==> src/rtl/uart_rx.sv <==
`default_nettype none
// ============================================================================
//  Module      : uart_rx
//  Description : 8N1 serial receiver driven by a 16x oversample tick; centre
//                sampling, start-glitch rejection and framing-error detection.
//  Revision    : 1.0 - initial release
// ============================================================================
module uart_rx #(
    parameter int OVERSAMPLE = 16,
    parameter int DATA_BITS  = 8
) (
    input  logic                 clk,
    input  logic                 rst,
    input  logic                 tick,
    input  logic                 rx,
    output logic [DATA_BITS-1:0] data,
    output logic                 valid,
    output logic                 frame_err,
    output logic                 busy
);

    localparam int c_TW = $clog2(OVERSAMPLE);
    localparam int c_BW = (DATA_BITS > 1) ? $clog2(DATA_BITS) : 1;

    localparam logic [c_TW-1:0] c_T_HALF = c_TW'(OVERSAMPLE / 2 - 1);
    localparam logic [c_TW-1:0] c_T_LAST = c_TW'(OVERSAMPLE - 1);
    localparam logic [c_TW-1:0] c_T_ONE  = c_TW'(1);
    localparam logic [c_BW-1:0] c_B_LAST = c_BW'(DATA_BITS - 1);
    localparam logic [c_BW-1:0] c_B_ONE  = c_BW'(1);

    localparam logic [2:0] c_ST_IDLE  = 3'd0;
    localparam logic [2:0] c_ST_START = 3'd1;
    localparam logic [2:0] c_ST_DATA  = 3'd2;
    localparam logic [2:0] c_ST_STOP  = 3'd3;
    localparam logic [2:0] c_ST_BREAK = 3'd4;

    logic                 r_sync1;
    logic                 r_sync2;
    logic                 w_rx_s;
    logic [2:0]           r_state;
    logic [c_TW-1:0]      r_tcnt;
    logic [c_BW-1:0]      r_bcnt;
    logic [DATA_BITS-1:0] r_shift;
    logic [DATA_BITS-1:0] r_data;
    logic                 r_valid;
    logic                 r_ferr;

    // Line is idle-high, so the synchronizer resets high to avoid a false start.
    always_ff @(posedge clk or posedge rst) begin
        if (rst) begin
            r_sync1 <= 1'b1;
            r_sync2 <= 1'b1;
        end else begin
            r_sync1 <= rx;
            r_sync2 <= r_sync1;
        end
    end

    assign w_rx_s = r_sync2;

    always_ff @(posedge clk or posedge rst) begin
        if (rst) begin
            r_state <= c_ST_IDLE;
            r_tcnt  <= '0;
            r_bcnt  <= '0;
            r_shift <= '0;
            r_data  <= '0;
            r_valid <= 1'b0;
            r_ferr  <= 1'b0;
        end else begin
            r_valid <= 1'b0;
            r_ferr  <= 1'b0;
            if (tick) begin
                case (r_state)
                    c_ST_IDLE: begin
                        if (!w_rx_s) begin
                            r_state <= c_ST_START;
                            r_tcnt  <= '0;
                        end
                    end
                    c_ST_START: begin
                        if (r_tcnt == c_T_HALF) begin
                            if (!w_rx_s) begin
                                r_state <= c_ST_DATA;
                                r_tcnt  <= '0;
                                r_bcnt  <= '0;
                            end else begin
                                r_state <= c_ST_IDLE;
                            end
                        end else begin
                            r_tcnt <= r_tcnt + c_T_ONE;
                        end
                    end
                    c_ST_DATA: begin
                        if (r_tcnt == c_T_LAST) begin
                            r_shift <= {w_rx_s, r_shift[DATA_BITS-1:1]};
                            r_tcnt  <= '0;
                            if (r_bcnt == c_B_LAST) begin
                                r_state <= c_ST_STOP;
                            end else begin
                                r_bcnt <= r_bcnt + c_B_ONE;
                            end
                        end else begin
                            r_tcnt <= r_tcnt + c_T_ONE;
                        end
                    end
                    c_ST_STOP: begin
                        if (r_tcnt == c_T_LAST) begin
                            r_tcnt <= '0;
                            if (w_rx_s) begin
                                r_data  <= r_shift;
                                r_valid <= 1'b1;
                                r_state <= c_ST_IDLE;
                            end else begin
                                r_ferr  <= 1'b1;
                                r_state <= c_ST_BREAK;
                            end
                        end else begin
                            r_tcnt <= r_tcnt + c_T_ONE;
                        end
                    end
                    // Wait for the line to recover so a held-low line cannot retrigger.
                    c_ST_BREAK: begin
                        if (w_rx_s) begin
                            r_state <= c_ST_IDLE;
                        end
                    end
                    default: begin
                        r_state <= c_ST_IDLE;
                    end
                endcase
            end
        end
    end

    assign data      = r_data;
    assign valid     = r_valid;
    assign frame_err = r_ferr;
    assign busy      = (r_state != c_ST_IDLE);

endmodule
`default_nettype wire

==> config.mk <==
export PLATFORM = ihp-sg13g2
export DESIGN_NAME = uart_rx
export DESIGN_NICKNAME = d
export VERILOG_FILES = /design/src/rtl/uart_rx.sv
export SDC_FILE = /design/constraint.sdc
export NUM_CORES = 1
export LEC_CHECK = 0
export BUFFER_PORTS_ARGS = -buffer_cell sg13g2_buf_2
export CAP_MARGIN = 20
export CELL_PAD_IN_SITES_DETAIL_PLACEMENT = 1
export CELL_PAD_IN_SITES_GLOBAL_PLACEMENT = 2
export CORE_ASPECT_RATIO = 0.75
export CORE_UTILIZATION = 39
export CTS_CLUSTER_DIAMETER = 200
export DETAILED_ROUTE_END_ITERATION = 6
export PLACE_DENSITY_LB_ADDON = 0.05
export SKIP_CTS_REPAIR_TIMING = 1
export SYNTH_ARGS = -nofsm -noshare
export SYNTH_HDL_FRONTEND = slang
export SYNTH_SLANG_ARGS = --single-unit
export TNS_END_PERCENT = 5
==> constraint.sdc <==
create_clock -name clk -period 2.28 [get_ports clk]
set_input_delay 0.228 -clock clk [delete_from_list [all_inputs] [get_ports clk]]
set_output_delay 0.228 -clock clk [all_outputs]
set_load 0.1 [all_outputs]
Word-level counts from Yosys, hierarchy flattened

Index checks and enable logic that the tools add are counted.

Register bits after elaboration: 30
Bits of input ports: 4
Output and inout port bits: 11
Word-level logic and storage cells: 62

Add/subtract/negate cells: 2
Eq/ne operators: 15
Muxes and demuxes: 26
Reductions and logical operators: 10

Operators by type and width:

| operator                                            | number |
|---|---|
| two-way mux 3 bit                                   | 11 |
| inequality test 2 bit, second input constant        | 8 |
| one-hot mux 3 bit (5 select lines)                  | 1 |
| two-way mux 4 bit                                   | 3 |
| one-hot mux 4 bit (3 select lines)                  | 1 |
| two-way mux 1 bit                                   | 8 |
| AND reduction 7 bit                                 | 1 |
| equality test 3 x 2 -> 1 bit, second input constant | 2 |
| equality test 3 bit, second input constant          | 2 |
| one-hot mux 3 bit (2 select lines)                  | 1 |
| AND reduction 6 bit                                 | 1 |
| nonzero test 3 bit                                  | 2 |
| adder 4 x 1 -> 4 bit, second input constant         | 1 |
| equality test 4 x 3 -> 1 bit, second input constant | 1 |
| equality test 4 bit, second input constant          | 1 |
| AND reduction 4 bit                                 | 1 |
| adder 3 x 1 -> 3 bit, second input constant         | 1 |
| equality test 3 x 1 -> 1 bit, second input constant | 1 |
| logical NOT 3 bit                                   | 1 |
| AND reduction 3 bit                                 | 1 |
| two-way mux 2 bit                                   | 1 |
| AND reduction 2 bit                                 | 1 |
| nonzero test 2 bit                                  | 1 |
| OR reduction 2 bit                                  | 1 |

Depth between registers and ports, before layout

Gate-level depths: netlist of run 1.

Depth in word-level cells: 4
Depth in mapped cells: 6

Worst setup path after synthesis of run 1

Ideal clock, no wire load.

Path kind: reg2reg
From: register r_state[0]
To: register r_tcnt[1]
Setup time: 127 ps
Data arrival time: 1,292 ps
Setup slack: 861 ps
Cell stages (with the launch flop): 6
Path buffers: 0
Cell sequence: dfrbpq_1 nor2_1 nand2_1 o21ai_1 o21ai_1 o21ai_1

Word-level cells in the longest chain between the ends: 4
Elaborated cells on any way between the ends: 8

RTL lines:

| element                              | RTL line | text |
|---|---|---|
| start: declaration                   | 40       | `logic [2:0] r_state;` |
| start signal: assignment             | 63       | `r_state <= c_ST_IDLE;` |
| start signal: assignment             | 77       | `r_state <= c_ST_START;` |
| start signal: assignment             | 84       | `r_state <= c_ST_DATA;` |
| equality test 3 x 2 -> 1 bit         | 74       | `case (r_state)` |
| OR reduction 2 bit (no source line)  | n/a      |  |
| nonzero test 3 bit (no source line)  | n/a      |  |
| AND reduction 2 bit (no source line) | n/a      |  |
| end signal: assignment               | 91       | `r_tcnt <= r_tcnt + c_T_ONE;` |
| end signal: assignment               | 104      | `r_tcnt <= r_tcnt + c_T_ONE;` |
| end signal: assignment               | 119      | `r_tcnt <= r_tcnt + c_T_ONE;` |
| end: declaration                     | 41       | `logic [c_TW-1:0] r_tcnt;` |

Several ways; a longest one is shown, not always the timed one.
A chain may end at the register's enable or synchronous reset.

Worst setup path after layout of run 1

From: register r_tcnt[0]
To: register r_data[4] (netlist: data[4])

Word-level cells in the longest chain between the ends: 2

RTL lines:

| element                              | RTL line | text |
|---|---|---|
| equality test 4 bit                  | 108      | `if (r_tcnt == c_T_LAST) begin` |
| AND reduction 4 bit (no source line) | n/a      |  |
| end signal: assignment               | 111      | `r_data <= r_shift;` |
| end: declaration                     | 44       | `logic [DATA_BITS-1:0] r_data;` |

Every way passes these cells.

==> impl_metrics.toml, run 1 <==
[final_layout]
antennaDiodeCount = 0
register_area_mm2 = 0.00147
design_area_mm2 = 0.00276
multi_input_area_um2 = 931
nets = 154
drive_gt1_frac = 0.173
syn_to_final_growth_pct = 11.3
fill_cells = 383

[sta]
drv_fanout = 0
finalSetupTns_ns = 0
tightest_slew_ns = 0.377
fin_crit_sh = 0.660
finalHoldViolCount = 0
fmax_mhz = 664
grt_setup_unrepaired = "false"
setup_violations = 0
slew_headroom = 0.850
min_period_ns = 1.51
skew_ns = 0.00365
drv_slew = 0

[floorplanning]
fp.dieH_um = 104
die_x_um = 127
start_util = 0.421
rows = 17
num_tap_cells = 0
dieArea_mm2 = 0.0132
core_mm2 = 0.00589
io_pins = 15

[clocking]
clk_path_buf_depth = 2
cts.reportedPaths.clkPinSlew_ns = 0.04
clock_sinks = 30
cts_buffers = 9
clock_latency_ns = 0.22
tritoncts = "done"
cts_max_level = 3
cts-root-buf = "buf_4"

[power_and_ir_drop]
swShare = 0.198
power_density_mw_per_mm2 = 456
p_seq_frac = 0.662
p_leak_nw = 197
power_switching_w = 0.000249
p_int_w = 0.00101
vdd_drop_max_mv = 1.95
p_comb_frac = 0.125
p_clk_frac = 0.214

[drt]
wire_per_inst_um = 26.3
drtIter0Drc = 43
num_vias = 938
routed_wl_um = 3950
dr.pass1.iters = 3
vias_per_cell = 6.25
ant_nets = 0
route.detailed.drc = 0

[run_status]
outcome = "completed"

[setup_path]
crit_path_top_delay_cell = "dfrbpq_1"
crit_chain = "nand3_1, nor2_1, nand3_1, nor3_2, buf_1, mux2_1"
crit_top_cell = "nand3_1"
critPathKind = "flop to flop"
cp.required_ns = 2.38
path_buf_inv = 1
cpPeakStageDelay_ns = 0.23
cp.arrival_ns = 1.60
worstSetupStartpointType = "flop"
critPathTopFamily = "simple AND/OR/NAND/NOR gates"
endpoint_kind = "flop"
path_max_fanout = 6

[placement]
place_area_mm2 = 0.00262
gp_congestion = 0.467
io_buffers = 14
dpl.hpwl_um = 3050

[synth]
synth-warning-count = 1
syn-cell-area_mm2 = 0.00248
syn_nets = 126
seq_area_frac_synth = 0.593
dominantRegCellSynth = "dfrbpq_1"
synthCells = 122
syn_area_per_cell_um2 = 20.3
ys_types = 25
ys_ff_latch = 30

[hold_path]
hold_class = "input pin to flop"

[flow_run]
max_cap_viol_count = 0

[global_route]
use_metal4 = 0
grt_pass1_vias = 1065
antenna_found_initial = 0
grt_max_degree = 9
use_metal2 = 0.105
grt_usage = 0.0468
grt_overflow = 0
grt.busiest_layer = "Metal2"
grt_first_pass_wirelength_um = 6570
grtUsagemetal3 = 0.0842
per-layer routing:
layer,wire length [µm],vias up
Metal4,0,0
Metal5,0,-
Metal3,1960,2
Metal2,1990,427
Metal1,-,509
power by group through the flow:
stage / registers [W] / clock network, W / logic, W
2_1_floorplan: 0.000832 / 0 / 0.000125
3_3_place_gp: 0.000840 / 0 / 0.000159
3_5_place_dp: 0.000842 / 0 / 0.000158
4_1_cts: 0.000834 / 0.000279 / 0.000159
5_1_grt: 0.000840 / 0.000302 / 0.000179
6_report: 0.000833 / 0.000269 / 0.000157
registers in the layout, indices dropped and copies added, names as in the netlist:
signal and count:
data 8, r_shift 8, r_state 3, r_sync1 1
frame_err 1, r_tcnt 4, valid 1, r_bcnt 3
r_sync2 1
layout by cell type, fill, tap and decap left out, types with 2 or more instances in the layout:
| cell type | n |
|---|---|
| a21o_1 | 3 |
| a21oi_1 | 6 |
| a22oi_1 | 3 |
| and2_1 | 3 |
| buf_1 | 5 |
| buf_2 | 14 |
| buf_4 | 9 |
| dfrbpq_1 | 30 |
| inv_1 | 12 |
| mux2_1 | 19 |
| nand2_1 | 8 |
| nand3_1 | 7 |
| nand4_1 | 3 |
| nor2_1 | 7 |
| nor2b_1 | 3 |
| nor3_1 | 3 |
| o21ai_1 | 5 |
| or2_1 | 2 |
cells by family (layout without fill, tap and decap cells):
group,after synthesis,count (layout),synth area share
flip-flops,30,30,0.593
AO/OA/AOI/OAI,18,18,0.0746
AND/OR/NAND/NOR,42,42,0.154
buffers and inverters,12,40,0.0315
multiplexers,20,20,0.147
path summary, 6_finish.rpt:
check / slack, ns / end / from / depth (start not counted)
worst min register to register: 0.19 / r_sync2 / r_sync1 / 0
min in group asynchronous: 0.27 / r_tcnt[3] / rst / 2
worst max-delay path: 0.77 / data[4] / r_tcnt[0] / 6
max in group asynchronous: 1.49 / r_shift[0] / rst / 4
worst max register to register: 0.77 / data[4] / r_tcnt[0] / 6
worst min-delay path: 0.12 / r_sync1 / rx / 2
metrics by stage:
step | hold slack [ns] | power [W] | util | setup slack [ns] | cells
after floorplan | 0.184 | 0.000957 | - | 0.861 | 122
after global routing | 0.101 | 0.00132 | 0.468 | 0.614 | 150
after global placement | 0.184 | 0.000999 | 0.444 | 0.868 | 139
final | 0.118 | 0.00126 | 0.468 | 0.774 | 150
after CTS | 0.112 | 0.00127 | 0.468 | 0.764 | 150
after detailed placement | 0.187 | 0.000999 | 0.444 | 0.785 | 139
synth_stat cells, drive strengths merged, types with 4 or more instances:
cell type	n	share of area
dfrbpq	30	0.59
a21oi	6	0.022
inv	10	0.022
o21ai	5	0.018
nand2	8	0.023
nand3	7	0.026
mux2	20	0.15
nor3	4	0.018
nor2	7	0.020
cell type report:
type / instances / share of cell area
repair buffers: 19 / 0.0592
multi-input cells: 80 / 0.337
clock inverters: 2 / 0.00394
inverters: 10 / 0.0197
flip-flops and latches: 30 / 0.533
clock buffers: 9 / 0.0473
Note: power is estimated with default switching activity, not from simulation.
==> run 2: changes to the inputs <==
==> constraint.sdc (replaced) <==
create_clock -name clk -period 1.6 [get_ports clk]
set_input_delay 0.16 -clock clk [delete_from_list [all_inputs] [get_ports clk]]
set_output_delay 0.16 -clock clk [all_outputs]
set_load 0.1 [all_outputs]
==> impl_metrics.toml, run 2 (same netlist as run 1, synthesis figures left out) <==
[setup_path]
crit_top_cell = "nand3_1"
path_max_fanout = 6
crit_path_top_delay_cell = "dfrbpq_1"
cp.arrival_ns = 1.51
endpoint_kind = "flop"
critPathKind = "flop to flop"
worstSetupStartpointType = "flop"
cp.required_ns = 1.70
crit_chain = "nand3_1, nor2_2, nand3_1, nor3_2, buf_2, mux2_1"
cpPeakStageDelay_ns = 0.24

[sta]
fin_ws_ns = 0.187
fin_crit_sh = 0.883
tightest_slew_ns = 0.241
drv_fanout = 0
finalSetupTns_ns = 0
setup_violations = 0
finalHoldViolCount = 0
min_period_ns = 1.41
fmax_mhz = 707
skew_ns = 0.00306
fin_hold_ws_ns = 0.0496
slew_headroom = 0.904
drv_slew = 0

[global_route]
grt_max_degree = 9
grt_usage = 0.0486
grt_first_pass_wirelength_um = 6840
grt_overflow = 0
grt_pass1_vias = 1175
antenna_found_initial = 0

[drt]
wire_per_inst_um = 26.1
drtIter0Drc = 32
route.detailed.drc = 0
vias_per_cell = 6.34
num_vias = 964
ant_nets = 0
routed_wl_um = 3970
dr.pass1.iters = 3

[placement]
dpl.hpwl_um = 3100
place_ws_ns = 0.111
gp_congestion = 0.468
io_buffers = 14
place_area_mm2 = 0.00264

[floorplanning]
start_util = 0.421
dieArea_mm2 = 0.0132
io_pins = 15
fp.dieH_um = 104
die_x_um = 127
core_mm2 = 0.00589
num_tap_cells = 0
rows = 17

[final_layout]
final_cell_mix = "dfrbpq_1 (30), mux2_1 (19), buf_2 (16), inv_1 (12), buf_4 (9)"
nets = 156
syn_to_final_growth_pct = 12.2
final_common_cell = "dfrbpq_1"
antennaDiodeCount = 0
design_area_mm2 = 0.00278
drive_gt1_frac = 0.191

[power_and_ir_drop]
p_total_w = 0.00180
vdd_drop_max_mv = 2.63
p_leak_nw = 194
power_density_mw_per_mm2 = 647

[clocking]
cts.reportedPaths.clkPinSlew_ns = 0.04
clock_latency_ns = 0.21
cts-root-buf = "buf_4"
clock_sinks = 30
cts_max_level = 3
cts_buffers = 9
tritoncts = "done"
clk_path_buf_depth = 2

[run_status]
outcome = "completed"

[hold_path]
hold_class = "input pin to flop"

[flow_run]
max_cap_viol_count = 0
## run 2: cell count changes in the layout (fill, tap and decap cells not counted)
cell    delta
nor2_1     -1
buf_2      +2
nor2_2     +1
## run 2: final timing paths
kind                            startpoint  slack (ns)  cells after the start         to
worst max-delay path             r_tcnt[0]        0.19                      6    data[6]
worst min-delay path                    rx        0.05                      2    r_sync1
worst max register to register   r_tcnt[0]        0.19                      6    data[6]
worst min register to register     r_sync1        0.20                      0    r_sync2
max in group asynchronous              rst        0.92                      4    data[0]
min in group asynchronous              rst        0.22                      2  r_tcnt[1]
## run 2: through the flow
step                 util  instances
floorplan               -        122
global placement    0.447        141
detailed placement  0.447        141
CTS                 0.472        152
global route        0.472        152
finish              0.472        152
## run 2: worst max-delay path, delay by kind of cell, from the launching register on
| kind | cells | cell delay [ns] |
|---|---|---|
| and+or+nand+nor | 4 | 0.71 |
| DFF | 1 | 0.24 |
| buffers and inverters | 1 | 0.17 |
| muxes | 1 | 0.18 |
## run 2: power breakdown
group / total [W] / switching, W / internal (W)
logic: 0.000234 / 0.000129 / 0.000105
registers: 0.00119 / 0.0000588 / 0.00113
clock network: 0.000377 / 0.000168 / 0.000209
## run 2: metal layers
layer	routed length [µm]	GRT usage	part of all wire
Metal2	1980	0.112	0.50
Metal3	1990	0.0850	0.50
Metal4	0	0	0
Metal5	0	0	0
## run 2: cell type report
class	instances	area, µm²
sequential	30	1470
multi-input combinational	80	934
inverter	10	54.4
clock buffer	9	131
fill	393	3110
timing repair buffer	21	181
clock inverter	2	10.9
==> run 3: changes to the inputs <==
--- a/config.mk
+++ b/config.mk
@@ -5,12 +5,13 @@
 export SDC_FILE = /design/constraint.sdc
 export NUM_CORES = 1
 export LEC_CHECK = 0
-export BUFFER_PORTS_ARGS = -buffer_cell sg13g2_buf_2
+export ABC_AREA = 1
+export BUFFER_PORTS_ARGS = -buffer_cell sg13g2_buf_1
 export CAP_MARGIN = 20
 export CELL_PAD_IN_SITES_DETAIL_PLACEMENT = 1
 export CELL_PAD_IN_SITES_GLOBAL_PLACEMENT = 2
 export CORE_ASPECT_RATIO = 0.75
-export CORE_UTILIZATION = 39
+export CORE_UTILIZATION = 37
 export CTS_CLUSTER_DIAMETER = 200
 export DETAILED_ROUTE_END_ITERATION = 6
 export PLACE_DENSITY_LB_ADDON = 0.05
==> impl_metrics.toml, run 3 <==
[drt]
routed_wl_um = 4390
ant_nets = 0
wl_metal2_um = 2190
wl_metal3_um = 2150
dr.pass1.iters = 4
drtIter0Drc = 60
vias_per_cell = 5.71
wire_per_inst_um = 21.4
routed-wl-metal4_um = 50
num_vias = 1170
route.detailed.drc = 0

[sta]
setup_violations = 0
finalSetupTns_ns = 0
finalHoldViolCount = 0
slew_headroom = 0.832
fmax_mhz = 785
grt_setup_unrepaired = "false"
drv_slew = 0
fin_crit_sh = 0.796
skew_ns = 0.00330
tightest_slew_ns = 0.420
min_period_ns = 1.27
drv_fanout = 0

[floorplanning]
fp.dieH_um = 108
dieArea_mm2 = 0.0142
core_mm2 = 0.00656
start_util = 0.397
rows = 18
num_tap_cells = 0
die_x_um = 132
io_pins = 15

[global_route]
grt.busiest_layer = "Metal2"
grt_overflow = 0
grt_first_pass_wirelength_um = 7360
antenna_found_initial = 0
grt_pass1_vias = 1261
grtUsagemetal3 = 0.0834
grt_usage = 0.0486
grt_max_degree = 9
use_metal2 = 0.115
use_metal4 = 0

[placement]
dpl.hpwl_um = 3410
gp_congestion = 0.460
place_area_mm2 = 0.00273
dp_cells = 194
io_buffers = 14

[power_and_ir_drop]
p_leak_nw = 219
power_density_mw_per_mm2 = 692
vdd_drop_max_mv = 3.65

[setup_path]
crit_cells = 3
path_max_fanout = 7
endpoint_kind = "output pin"
crit_path_top_delay_cell = "buf_1"
cp-startpoint = "r_state[0]"
crit-reg2reg-launch = "r_state[1]"
cp.required_ns = 1.44
critPathTopFamily = "buffers and inverters"
crit_chain = "nor2_1, nand2_1, buf_1"
cpPeakStageDelay_ns = 0.34
reg2regPathDepth = 8
critPathKind = "flop to output pin"
path_buf_inv = 1
cp.arrival_ns = 1.11
worstSetupStartpointType = "flop"

[final_layout]
nets = 209
antennaDiodeCount = 0
final_cell_mix = "nand2_1 (46), dfrbpq_1 (30), inv_1 (23), nor2_1 (23), buf_1 (23)"
drive_gt1_frac = 0.0732
design_area_mm2 = 0.00287
finalNonFillerCells = 205
syn_to_final_growth_pct = 10.4
fill_cells = 478
utilization = 0.438
final_common_cell = "nand2_1"

[synth]
synthTopCellsByArea = "dfrbpq_1 (56%), nand2_1 (13%), nor2_1 (6.4%)"
synth.top_cells.by_count = "nand2_1 (46), dfrbpq_1 (30), nor2_1 (23), inv_1 (21), o21ai_1 (17)"
seq_area_frac_synth = 0.564
synthCells = 173
synth-warning-count = 1
syn_area_per_cell_um2 = 15.1
ys_ff_latch = 30
yosysTopAreaCell = "dfrbpq_1"
ys_types = 18
yosysMostFrequentCell = "nand2_1"
syn-cell-area_mm2 = 0.00260
synth_top_area_frac = 0.564
syn_nets = 177
dominantRegCellSynth = "dfrbpq_1"

[flow_run]
max_cap_viol_count = 0

[run_status]
outcome = "completed"

[clocking]
tritoncts = "done"
cts-root-buf = "buf_4"
cts_buffers = 9
clk_path_buf_depth = 2
clock_latency_ns = 0.22
cts.reportedPaths.clkPinSlew_ns = 0.04
clock_sinks = 30
cts_max_level = 3

[hold_path]
hold_class = "input pin to flop"
hold_start = "rx"
whs_path_depth = 2
run 3: routing by layer:
metal   share of wire  vias to the layer above
Metal5              0                        -
Metal1              -                      632
Metal2           0.50                      526
Metal3           0.49                       12
Metal4          0.011                        0
run 3: logic make-up (layout without fill, tap and decap cells):
logic type / count (synthesis) / after routing / share of synthesized area
xor gates and xnor gates: 1 / 1 / 0.00557
DFF: 30 / 30 / 0.564
buffers and inverters: 24 / 56 / 0.0613
AOI/OAI and AO/OA: 25 / 25 / 0.0871
and+or+nand+nor: 93 / 93 / 0.282
run 3: layout make-up:
type / instances / area [µm²] / share of cell area
clock buffer: 9 / 131 / 0.0455
clock inverter: 2 / 10.9 / 0.00379
inverter: 22 / 122 / 0.0423
multi-input combinational: 119 / 974 / 0.339
sequential: 30 / 1470 / 0.511
timing repair buffer: 23 / 167 / 0.0581
run 3: path summary, 6_finish.rpt:
| check | slack (ns) | endpoint |
|---|---|---|
| max | 0.33 | busy |
| min | 0.05 | r_sync1 |
| max reg2reg | 0.45 | r_state[0] |
| min reg2reg | 0.20 | r_sync2 |
| max in group asynchronous | 0.94 | r_tcnt[1] |
| min in group asynchronous | 0.27 | data[1] |
run 3: power by group:
| group | internal, W | switching, W |
|---|---|---|
| Clock | 0.000209 | 0.000173 |
| Sequential | 0.00113 | 0.0000637 |
| Combinational | 0.000118 | 0.000291 |
| Total | 0.00146 | 0.000528 |
run 3: worst register-to-register path, stage delays in order (launching register included):
cell	delay (ns)
dfrbpq_1	0.28
inv_1	0.09
nor3_1	0.19
nand2_1	0.14
nand2_1	0.06
nor2_1	0.08
nand2_1	0.08
nand2_1	0.06
nand2_1	0.04
run 3: per-stage QoR:
step	power (W)	setup slack, ns	hold WS, ns
3_5_place_dp	0.00162	0.484	0.189
5_1_grt	0.00210	0.228	0.0180
2_1_floorplan	0.00151	0.298	0.184
3_3_place_gp	0.00161	0.469	0.184
6_report	0.00199	0.326	0.0466
4_1_cts	0.00200	0.302	0.0352
